$ cat src/rtl/hash160_digest_collector.sv
// Reassembles the Hash160 core's streamed answer words into one digest,
// pulses o_done on completion and compares the result against a golden value.
module hash160_digest_collector #(
  parameter int WORD_W    = 16,
  parameter int NUM_WORDS = 10,
  parameter int CNT_W     = 8
) (
  input  logic                        clk,
  input  logic                        rst,
  input  logic                        i_valid,
  input  logic [WORD_W-1:0]           i_answer,
  input  logic [WORD_W*NUM_WORDS-1:0] i_expected,
  output logic [WORD_W*NUM_WORDS-1:0] o_digest,
  output logic                        o_done,
  output logic                        o_match,
  output logic                        o_busy,
  output logic                        o_overrun,
  output logic [CNT_W-1:0]            o_count
);

  localparam int DIG_W = WORD_W * NUM_WORDS;
  localparam int SH_W  = WORD_W * (NUM_WORDS - 1);
  localparam int IDX_W = $clog2(NUM_WORDS);
  localparam logic [IDX_W-1:0] LAST_IDX = IDX_W'(NUM_WORDS - 1);

  typedef enum logic {
    S_IDLE,
    S_CAPTURE
  } state_t;

  state_t            r_state;
  logic [IDX_W-1:0]  r_idx;
  logic [SH_W-1:0]   r_shadow;
  logic              r_prev_valid;

  logic              w_last;
  logic              w_rise;
  logic [DIG_W-1:0]  w_full;
  logic [SH_W-1:0]   w_shift;

  assign w_last  = (r_idx == LAST_IDX);
  assign w_rise  = i_valid && !r_prev_valid;
  assign w_full  = {r_shadow, i_answer};
  // Shifting in from the LSB leaves word 0 in the MSBs after NUM_WORDS-1 words,
  // which is the same as indexed storage without a write decoder.
  assign w_shift = {r_shadow[SH_W-WORD_W-1:0], i_answer};

  always_ff @(posedge clk) begin
    if (rst) begin
      r_state      <= S_IDLE;
      r_idx        <= '0;
      r_shadow     <= '0;
      r_prev_valid <= 1'b0;
      o_digest     <= '0;
      o_done       <= 1'b0;
      o_match      <= 1'b0;
      o_busy       <= 1'b0;
      o_overrun    <= 1'b0;
      o_count      <= '0;
    end else begin
      r_prev_valid <= i_valid;
      o_done       <= 1'b0;
      case (r_state)
        S_IDLE: begin
          if (i_valid) begin
            r_shadow <= w_shift;
            r_idx    <= IDX_W'(1);
            r_state  <= S_CAPTURE;
            o_busy   <= 1'b1;
          end
        end
        S_CAPTURE: begin
          if (w_rise) begin
            o_overrun <= 1'b1;
          end
          if (w_last) begin
            o_digest <= w_full;
            o_match  <= (w_full == i_expected);
            o_done   <= 1'b1;
            o_count  <= o_count + 1'b1;
            r_idx    <= '0;
            r_state  <= S_IDLE;
            o_busy   <= 1'b0;
          end else begin
            r_shadow <= w_shift;
            r_idx    <= r_idx + 1'b1;
          end
        end
        default: r_state <= S_IDLE;
      endcase
    end
  end

endmodule

$ cat config.mk
export PLATFORM = ihp-sg13g2
export DESIGN_NAME = hash160_digest_collector
export DESIGN_NICKNAME = d
export VERILOG_FILES = /design/src/rtl/hash160_digest_collector.sv
export SDC_FILE = /design/constraint.sdc
export NUM_CORES = 1
export LEC_CHECK = 0
export ABC_CLOCK_PERIOD_IN_PS = 2000
export BUFFER_PORTS_ARGS = -buffer_cell sg13g2_buf_2
export CAP_MARGIN = 20
export CORE_UTILIZATION = 55
export DETAILED_ROUTE_END_ITERATION = 10
export PLACE_DENSITY = 0.83
export SLEW_MARGIN = 25
export SYNTH_ARGS = -nofsm -noshare
export SYNTH_HDL_FRONTEND = slang
export SYNTH_SLANG_ARGS = --single-unit
export TNS_END_PERCENT = 5
$ cat constraint.sdc
create_clock -name clk -period 2 [get_ports clk]
set_input_delay 0.2 -clock clk [delete_from_list [all_inputs] [get_ports clk]]
set_output_delay 0.2 -clock clk [all_outputs]
set_load 0.05 [all_outputs]
==> results of run 1 <==
==> synthesized netlist by cell type (17+ instances only) <==
master	n	share of area
buf_1	53	0.014
nand4_1	29	0.011
a21oi_1	308	0.10
xnor2_1	66	0.034
o21ai_1	17	0.0055
buf_2	39	0.013
nand2_1	611	0.16
dfrbpq_1	322	0.57
nor4_1	21	0.0082
a22oi_1	35	0.014
nand2b_1	17	0.0055
xor2_1	50	0.026
inv_1	71	0.014
==> worst register-to-register path: cells and delay by family, from the launching register on <==
| kind | cells | stage delay (ns) |
|---|---|---|
| buffers and inverters | 2 | 0.52 |
| AO/OA/AOI/OAI | 1 | 0.10 |
| AND/OR/NAND/NOR | 3 | 0.75 |
| flip-flops | 1 | 0.24 |
==> cell families (layout without fill, tap and decap cells) <==
| kind of cell | Yosys count | count (layout) | share of synthesized area |
|---|---|---|---|
| AND/OR/NAND/NOR | 728 | 728 | 0.202 |
| AO/OA/AOI/OAI | 360 | 360 | 0.120 |
| flip-flops | 322 | 322 | 0.567 |
| buffers and inverters | 180 | 649 | 0.0503 |
| XOR/XNOR | 116 | 116 | 0.0605 |
| other | 1 | 322 | 0.000261 |
==> area by class of cell <==
class                      instances  area, um^2  area share
clock buffer                      58        2430      0.0675
inverter                          71         386      0.0107
multi-input combinational       1204       10600       0.295
sequential                       322       15800       0.437
tie                              322        2340      0.0648
timing repair buffer             520        4490       0.125
==> per-stage QoR <==
step | util | hold slack, ns | power [W] | area, um^2 | cells
after floorplan | - | 0.290 | 0.00924 | 30100 | 2028
after global placement | 0.673 | 0.278 | 0.00956 | 33600 | 2439
after detailed placement | 0.673 | 0.288 | 0.00957 | 33600 | 2439
after CTS | 0.721 | 0.0319 | 0.0153 | 36100 | 2497
after global routing | 0.721 | 0.0290 | 0.0156 | 36100 | 2497
final | 0.721 | 0.0630 | 0.0154 | 36100 | 2497
==> state kept, by name (all words and copies together) (netlist names) <==
| register | cells |
|---|---|
| r_shadow | 144 |
| o_count | 8 |
| o_overrun | 1 |
| r_prev_valid | 1 |
| r_idx | 4 |
| o_done | 1 |
| o_busy | 1 |
| o_match | 1 |
| o_digest | 160 |
| r_state | 1 |
==> how the worst max path moves through the flow <==
stage | depth (start not counted) | end | slack, ns
finish | 6 | r_shadow[140]$_SDFFE_PP0P_ | 0.26
detailed placement | 7 | r_shadow[140]$_SDFFE_PP0P_ | 0.36
global route | 6 | r_shadow[140]$_SDFFE_PP0P_ | 0.15
global placement | 7 | r_shadow[140]$_SDFFE_PP0P_ | 0.37
floorplan | 8 | o_count[7]$_SDFFE_PP0P_ | 0.84
CTS | 6 | r_shadow[140]$_SDFFE_PP0P_ | 0.32
==> power by group through the flow <==
stage / Combinational (W) / Clock, W / Sequential, W
4_1_cts: 0.000647 / 0.00582 / 0.00885
3_3_place_gp: 0.000634 / 0 / 0.00892
2_1_floorplan: 0.000342 / 0 / 0.00890
3_5_place_dp: 0.000642 / 0 / 0.00892
6_report: 0.000680 / 0.00584 / 0.00885
5_1_grt: 0.000732 / 0.00604 / 0.00885
==> layout by cell type (no fill, tap or decap), drive strengths merged <==
cell type,instances
a21oi,308
a22oi,35
and2,2
and4,2
buf,578
dfrbpq,322
inv,71
nand2,612
nand2b,18
nand3,6
nand3b,2
nand4,29
nor2,14
nor2b,11
nor3,6
nor4,21
o21ai,17
or2,1
or3,1
or4,3
tiehi,322
xnor2,66
xor2,50
==> routing by layer <==
| layer | track usage | vias up | wire length [um] |
|---|---|---|---|
| Metal2 | 0.384 | 6976 | 38000 |
| Metal5 | 0 | - | 60 |
| Metal4 | 0.0184 | 8 | 8630 |
| Metal3 | 0.235 | 913 | 35200 |
| Metal1 | - | 7102 | - |
==> impl_metrics.tcl, run 1 <==
set metrics [dict create \
    run_status "finished, final reports clean" \
    finalSetupViolations 0 \
    cts_hold_repair.buffers 0 \
    power_frac_comb 0.044 \
    areaGrowthSynthToFinish_pct 29.6 \
    grt_max_degree 9 \
    rrSetupSlack_ns 0.26 \
    syn_avg_cell_area_um2 16.3 \
    ys_seq_elements 322 \
    nNetsFinal 2670 \
    drv_cap 0 \
    synth_area_um2 27800 \
    antenna_cells 0 \
    path_buf_inv 2 \
    post-place-ws_ns 0.361 \
    die_area_um2 67500 \
    hold_class "primary input to flop" \
    startpoint_type "flop" \
    grt_usage 0.155 \
    drt_wl_total_um 81900 \
    whs_path_depth 2 \
    path_clk_slew_ns 0.03 \
    setup_ws_ns 0.264 \
    p_per_area_nw_per_um2 426 \
    hold_end "r_prev_valid$_SDFF_PP0_" \
    post_cts_resized 0 \
    drv_fanout 0 \
    skew_ns 0.0148 \
    clockBufferDepth 3 \
    power.share.sequential 0.576 \
    swShare 0.161 \
    maxSlewHeadroom 0.771 \
    synth_ff_type "dfrbpq_1" \
    dp_hpwl_um 68000 \
    die_h_um 260 \
    viasPerCell 6.01 \
    leakagePower_nw 1090 \
    r2r_end "r_shadow[140]$_SDFFE_PP0P_" \
    critPathCaptureType "flop" \
    min_period_ns 1.74 \
    final_max_slew_viol_count 0 \
    grt_pass1_wl_um 117000 \
    initial_core_util 0.556 \
    slowest_stage "nor2_1" \
    post_drt_wl_per_cell_um 32.8 \
    nWellTaps 0 \
    fmax_mhz 576 \
    pwr-share-clk 0.380 \
    rows 59 \
    overflow 0 \
    cp.required_ns 2.19 \
    worstHoldStart "i_valid" \
    core-area_um2 50000 \
    io_buffers 350 \
    cts_sinks 322 \
    synth_cells 1707 \
    first_iter_violations 1536 \
    tightest_slew_ns 0.575 \
    crit_path_start "r_state$_SDFF_PP0_" \
    r2r_start "r_state$_SDFF_PP0_" \
    die_x_um 260 \
    cts_root_buffer "buf_8" \
    yosys_warnings 1 \
    drive_gt1_frac 0.171 \
    critPathArrivalTime_ns 1.92 \
    crit_type "flop to flop" \
    n_fill_cell 2261 \
    synth_seq_area_share 0.567 \
    p_int_w 0.0129 \
    hold_viol_final 0 \
    ff2ff_path_depth 6 \
    crit_chain "nor2_1 -> nor2_1 -> buf_1 -> buf_1 -> nand2_1 -> a21oi_1" \
    drtPass1Iterations 4 \
    antenna_found_initial 0 \
    clk_latency_ns 0.33 \
    ios 351 \
    ant_nets 0 \
    rsz0062_at_grt "no" \
    grt_pass1_vias 14300 \
    htree_levels 3 \
    cts_tree "done" \
    path_max_fanout 8 \
    ir_drop_v 0.0142 \
    synth_cell_types 30 \
    cts_setup_buffers 0 \
    final.period_utilization 0.868 \
    crit_family "simple AND/OR/NAND/NOR gates" \
    place_congestion 0.613 \
    vias 15000 \
    numCtsBuffers 50 \
    drc 0 \
    p_switching_w 0.00247 \
    critPathMaxStageDelay_ns 0.47 \
    fin_tns_setup_ns 0 \
]
No activity file was read; power rests on OpenSTA's default activity.
==> run 2: changes to the inputs <==
--- a/config.mk
+++ b/config.mk
@@ -10,6 +10,7 @@
 export CAP_MARGIN = 20
 export CORE_UTILIZATION = 55
 export DETAILED_ROUTE_END_ITERATION = 10
+export MAX_ROUTING_LAYER = Metal4
 export PLACE_DENSITY = 0.83
 export SLEW_MARGIN = 25
 export SYNTH_ARGS = -nofsm -noshare
==> impl_metrics.tcl, run 2 (synthesized netlist as in run 1, its figures left out) <==
set metrics [dict create \
    slowest_stage "nor2_1" \
    drive_gt1_frac 0.171 \
    clockBufferDepth 3 \
    critPathCaptureType "flop" \
    first_iter_violations 1441 \
    rrSetupSlack_ns 0.24 \
    route.metal3.wl_um 35300 \
    largestRegisters "o_digest x160, r_shadow x144, o_count x8" \
    die_x_um 260 \
    crit_type "flop to flop" \
    initial_core_util 0.556 \
    numCtsBuffers 50 \
    nNetsFinal 2670 \
    drtPass1Iterations 5 \
    crit_chain "nor2_1 -> nor2_1 -> buf_1 -> buf_1 -> nand2_1 -> a21oi_1" \
    fin_cells 2497 \
    post_cts_resized 0 \
    nWellTaps 0 \
    critPathArrivalTime_ns 1.95 \
    largest_register "o_digest" \
    drv_fanout 0 \
    finalSetupViolations 0 \
    hold_class "primary input to flop" \
    antenna_found_initial 0 \
    p_per_area_nw_per_um2 426 \
    ant_nets 0 \
    die_area_um2 67500 \
    tightest_slew_ns 0.626 \
    die_h_um 260 \
    drc 0 \
    clk_latency_ns 0.33 \
    critPathMaxStageDelay_ns 0.51 \
    htree_levels 3 \
    final_max_slew_viol_count 0 \
    place_inst 2439 \
    final.period_utilization 0.881 \
    seqCellArea_um2 15800 \
    n_fill_cell 2261 \
    core-area_um2 50000 \
    wl_metal2_um 38200 \
    ff2ff_path_depth 6 \
    fin_tns_setup_ns 0 \
    r2r_start "r_state$_SDFF_PP0_" \
    cts_root_buffer "buf_8" \
    fmax_mhz 568 \
    largest_register_ffs 160 \
    ir_drop_v 0.0141 \
    grt_pass1_vias 14500 \
    hold_viol_final 0 \
    cts_setup_buffers 0 \
    crit_end "r_shadow[140]$_SDFFE_PP0P_" \
    cts_sinks 322 \
    maxSlewHeadroom 0.750 \
    wl_metal4_um 8490 \
    io_buffers 350 \
    viasPerCell 5.96 \
    run_status "finished, final reports clean" \
    leakagePower_nw 1090 \
    grt_max_degree 9 \
    areaGrowthSynthToFinish_pct 29.6 \
    worstHoldStart "i_valid" \
    layout_commonest_cell "nand2_1" \
    overflow 0 \
    ios 351 \
    skew_ns 0.0137 \
    r2r_end "r_shadow[140]$_SDFFE_PP0P_" \
    min_period_ns 1.76 \
    rsz0062_at_grt "no" \
    drt_wl_total_um 82000 \
    post_drt_wl_per_cell_um 32.9 \
    vias 14900 \
    antenna_cells 0 \
    grt_pass1_wl_um 117000 \
    dp_hpwl_um 68000 \
    startpoint_type "flop" \
    crit_path_start "r_state$_SDFF_PP0_" \
    cts_tree "done" \
    multi_input_area_um2 10600 \
    cp.required_ns 2.19 \
    path_max_fanout 8 \
    path_clk_slew_ns 0.03 \
    cts_hold_repair.buffers 0 \
    rows 59 \
    final_cell_mix "nand2_1 (611), buf_2 (360), dfrbpq_1 (322), tiehi (322), a21oi_1 (308)" \
    drv_cap 0 \
    grt_usage 0.214 \
    place_congestion 0.773 \
]
[run 2: cell counts in the layout (fill, tap and decap cells not counted)]
No cell type changed its count.
[run 2: layout make-up]
type / count / share of cell area
Multi-Input combinational cell: 1204 / 0.295
Tie cell: 322 / 0.0648
Timing Repair Buffer: 520 / 0.125
Sequential cell: 322 / 0.437
Inverter: 71 / 0.0107
Clock buffer: 58 / 0.0675
[run 2: worst max-delay path, delay by kind of cell, from the launching register on]
| family | cells | cell delay, ns |
|---|---|---|
| AO/OA/AOI/OAI | 1 | 0.09 |
| flip-flops | 1 | 0.24 |
| AND/OR/NAND/NOR | 3 | 0.78 |
| buffers and inverters | 2 | 0.51 |
[run 2: how the worst min path moves through the flow]
stage                                      end  slack, ns  cells after the start
detailed placement  o_digest[129]$_SDFFE_PP0P_       0.29                      2
floorplan              r_prev_valid$_SDFF_PP0_       0.29                      1
CTS                    r_prev_valid$_SDFF_PP0_       0.03                      2
global placement        o_overrun$_SDFFE_PP0P_       0.28                      2
finish                 r_prev_valid$_SDFF_PP0_       0.06                      2
global route           r_prev_valid$_SDFF_PP0_       0.03                      2
[run 2: metrics by stage]
| step | instance area, um^2 | power, W | utilization | hold WS (ns) | setup WS (ns) |
|---|---|---|---|---|---|
| after floorplan | 30100 | 0.00924 | - | 0.290 | 0.839 |
| after global placement | 33600 | 0.00956 | 0.673 | 0.278 | 0.366 |
| after detailed placement | 33600 | 0.00957 | 0.673 | 0.288 | 0.361 |
| after CTS | 36100 | 0.0153 | 0.721 | 0.0319 | 0.322 |
| after global routing | 36100 | 0.0156 | 0.721 | 0.0288 | 0.153 |
| final | 36100 | 0.0154 | 0.721 | 0.0611 | 0.238 |
[run 2: layer usage]
metal   track usage  up-vias  share of wire
Metal1            -     7089              -
Metal4       0.0229        0           0.10
Metal5            -        -              0
Metal2        0.379     6905           0.47
Metal3        0.235      886           0.43
[run 2: power by group]
part	internal, W	switching [W]
combinational	0.000234	0.000447
sequential	0.00879	0.0000611
clock	0.00387	0.00198
==> run 3: changes to the inputs <==
--- a/config.mk
+++ b/config.mk
@@ -8,10 +8,10 @@
 export ABC_CLOCK_PERIOD_IN_PS = 2000
 export BUFFER_PORTS_ARGS = -buffer_cell sg13g2_buf_2
 export CAP_MARGIN = 20
-export CORE_UTILIZATION = 55
+export CORE_UTILIZATION = 33
 export DETAILED_ROUTE_END_ITERATION = 10
 export MAX_ROUTING_LAYER = Metal4
-export PLACE_DENSITY = 0.83
+export PLACE_DENSITY = 0.54
 export SLEW_MARGIN = 25
 export SYNTH_ARGS = -nofsm -noshare
 export SYNTH_HDL_FRONTEND = slang
==> impl_metrics.tcl, run 3 (synthesized netlist as in run 1, its figures left out) <==
set metrics [dict create \
    grt_pass1_vias 14400 \
    layout_commonest_cell "nand2_1" \
    p_per_area_nw_per_um2 436 \
    drv_cap 0 \
    crit_type "flop to flop" \
    die_h_um 325 \
    areaGrowthSynthToFinish_pct 30.6 \
    fin_tns_setup_ns 0 \
    drc 0 \
    cts_setup_buffers 0 \
    critPathArrivalTime_ns 1.91 \
    slowest_stage "nor3_2" \
    clk_latency_ns 0.28 \
    die_area_um2 106000 \
    initial_core_util 0.334 \
    io_buffers 350 \
    tightest_slew_ns 0.477 \
    largestRegisters "o_digest x160, r_shadow x144, o_count x8" \
    antenna_cells 0 \
    grt_pass1_wl_um 125000 \
    leakagePower_nw 3090 \
    dp_hpwl_um 76500 \
    r2r_end "o_digest[55]$_SDFFE_PP0P_" \
    worstHoldStart "i_valid" \
    fmax_mhz 569 \
    fin_cells 2503 \
    overflow 0 \
    vias 14100 \
    largest_register_ffs 160 \
    ios 351 \
    final.period_utilization 0.879 \
    post-place-ws_ns 0.313 \
    numCtsBuffers 50 \
    viasPerCell 5.65 \
    path_clk_slew_ns 0.02 \
    critPathCaptureType "flop" \
    finalPower_w 0.0159 \
    finalSetupViolations 0 \
    final_max_slew_viol_count 0 \
    cts_tree "done" \
    final_cell_mix "nand2_1 (611), buf_2 (365), dfrbpq_1 (322), tiehi (322), a21oi_1 (308)" \
    ir_drop_v 0.0234 \
    critPathMaxStageDelay_ns 0.28 \
    rows 76 \
    setup_ws_ns 0.241 \
    drt_wl_total_um 91100 \
    drv_fanout 0 \
    min_period_ns 1.76 \
    rrSetupSlack_ns 0.24 \
    htree_levels 3 \
    maxSlewHeadroom 0.810 \
    run_status "finished, final reports clean" \
    cts_root_buffer "buf_16" \
    cp.required_ns 2.15 \
    grt_usage 0.152 \
    largest_register "o_digest" \
    startpoint_type "flop" \
    die_x_um 325 \
    drtPass1Iterations 5 \
    grt_max_degree 9 \
    r2r_start "r_idx[2]$_SDFFE_PP0P_" \
    place_inst 2445 \
    seqCellArea_um2 15800 \
    nWellTaps 0 \
    multi_input_area_um2 10600 \
    nNetsFinal 2676 \
    path_max_fanout 8 \
    skew_ns 0.00812 \
    clockBufferDepth 3 \
    cts_hold_repair.buffers 0 \
    post_cts_resized 0 \
    place_congestion 0.723 \
    post_drt_wl_per_cell_um 36.4 \
    ff2ff_path_depth 9 \
    ant_nets 0 \
    rsz0062_at_grt "no" \
    first_iter_violations 996 \
    drive_gt1_frac 0.174 \
    hold_viol_final 0 \
    whs_path_depth 2 \
    crit_chain "nand2b_2 -> nor3_2 -> buf_4 -> buf_8 -> buf_2 -> buf_1 -> buf_1 -> nand2_1 -> a21oi_1" \
    hold_end "r_prev_valid$_SDFF_PP0_" \
    n_fill_cell 5176 \
    cts_sinks 322 \
    antenna_found_initial 0 \
    crit_top_cell "buf_1" \
    hold_class "primary input to flop" \
    core-area_um2 83300 \
]
run 3: cell count changes in the layout (fill, tap and decap cells not counted):
cell / change
buf_8: -9
buf_2: +5
buf_1: -2
buf_16: +9
buf_4: +3
run 3: worst max path at each step:
stage	startpoint	end	slack, ns
final	r_idx[2]$_SDFFE_PP0P_	o_digest[55]$_SDFFE_PP0P_	0.24
after global routing	r_idx[2]$_SDFFE_PP0P_	o_digest[55]$_SDFFE_PP0P_	0.12
after CTS	r_idx[2]$_SDFFE_PP0P_	o_digest[55]$_SDFFE_PP0P_	0.24
after detailed placement	r_idx[2]$_SDFFE_PP0P_	o_digest[72]$_SDFFE_PP0P_	0.31
after global placement	r_idx[2]$_SDFFE_PP0P_	o_digest[72]$_SDFFE_PP0P_	0.44
after floorplan	r_idx[2]$_SDFFE_PP0P_	o_count[7]$_SDFFE_PP0P_	0.84
run 3: metrics by stage:
step	util	hold slack [ns]	instance area (um^2)
finish	0.436	0.107	36300
global route	0.436	0.0649	36300
detailed placement	0.405	0.289	33700
floorplan	-	0.290	30100
global placement	0.405	0.286	33700
CTS	0.436	0.0551	36300
run 3: cell type report:
type,instances,area share
Timing Repair Buffer,526,0.126
Clock buffer,58,0.0724
Multi-Input combinational cell,1204,0.293
Inverter,71,0.0106
Tie cell,322,0.0643
Sequential cell,322,0.434
run 3: where the power goes:
part / switching (W) / total, W / internal (W)
clock network: 0.00209 / 0.00630 / 0.00421
registers: 0.0000640 / 0.00886 / 0.00879
logic: 0.000454 / 0.000691 / 0.000237
run 3: worst max-delay path: cells and delay by family (launching register included):
kind,cells,cell delay (ns)
AOI/OAI and AO/OA,1,0.07
buffers and inverters,5,0.81
DFF,1,0.21
and+or+nand+nor,3,0.54
run 3: per-layer routing:
| metal | vias to the layer above | global-route usage | routed length, um |
|---|---|---|---|
| Metal1 | 7127 | - | - |
| Metal2 | 6552 | 0.272 | 46500 |
| Metal3 | 457 | 0.174 | 40300 |
| Metal4 | 0 | 0.00381 | 4270 |
| Metal5 | - | - | 0 |
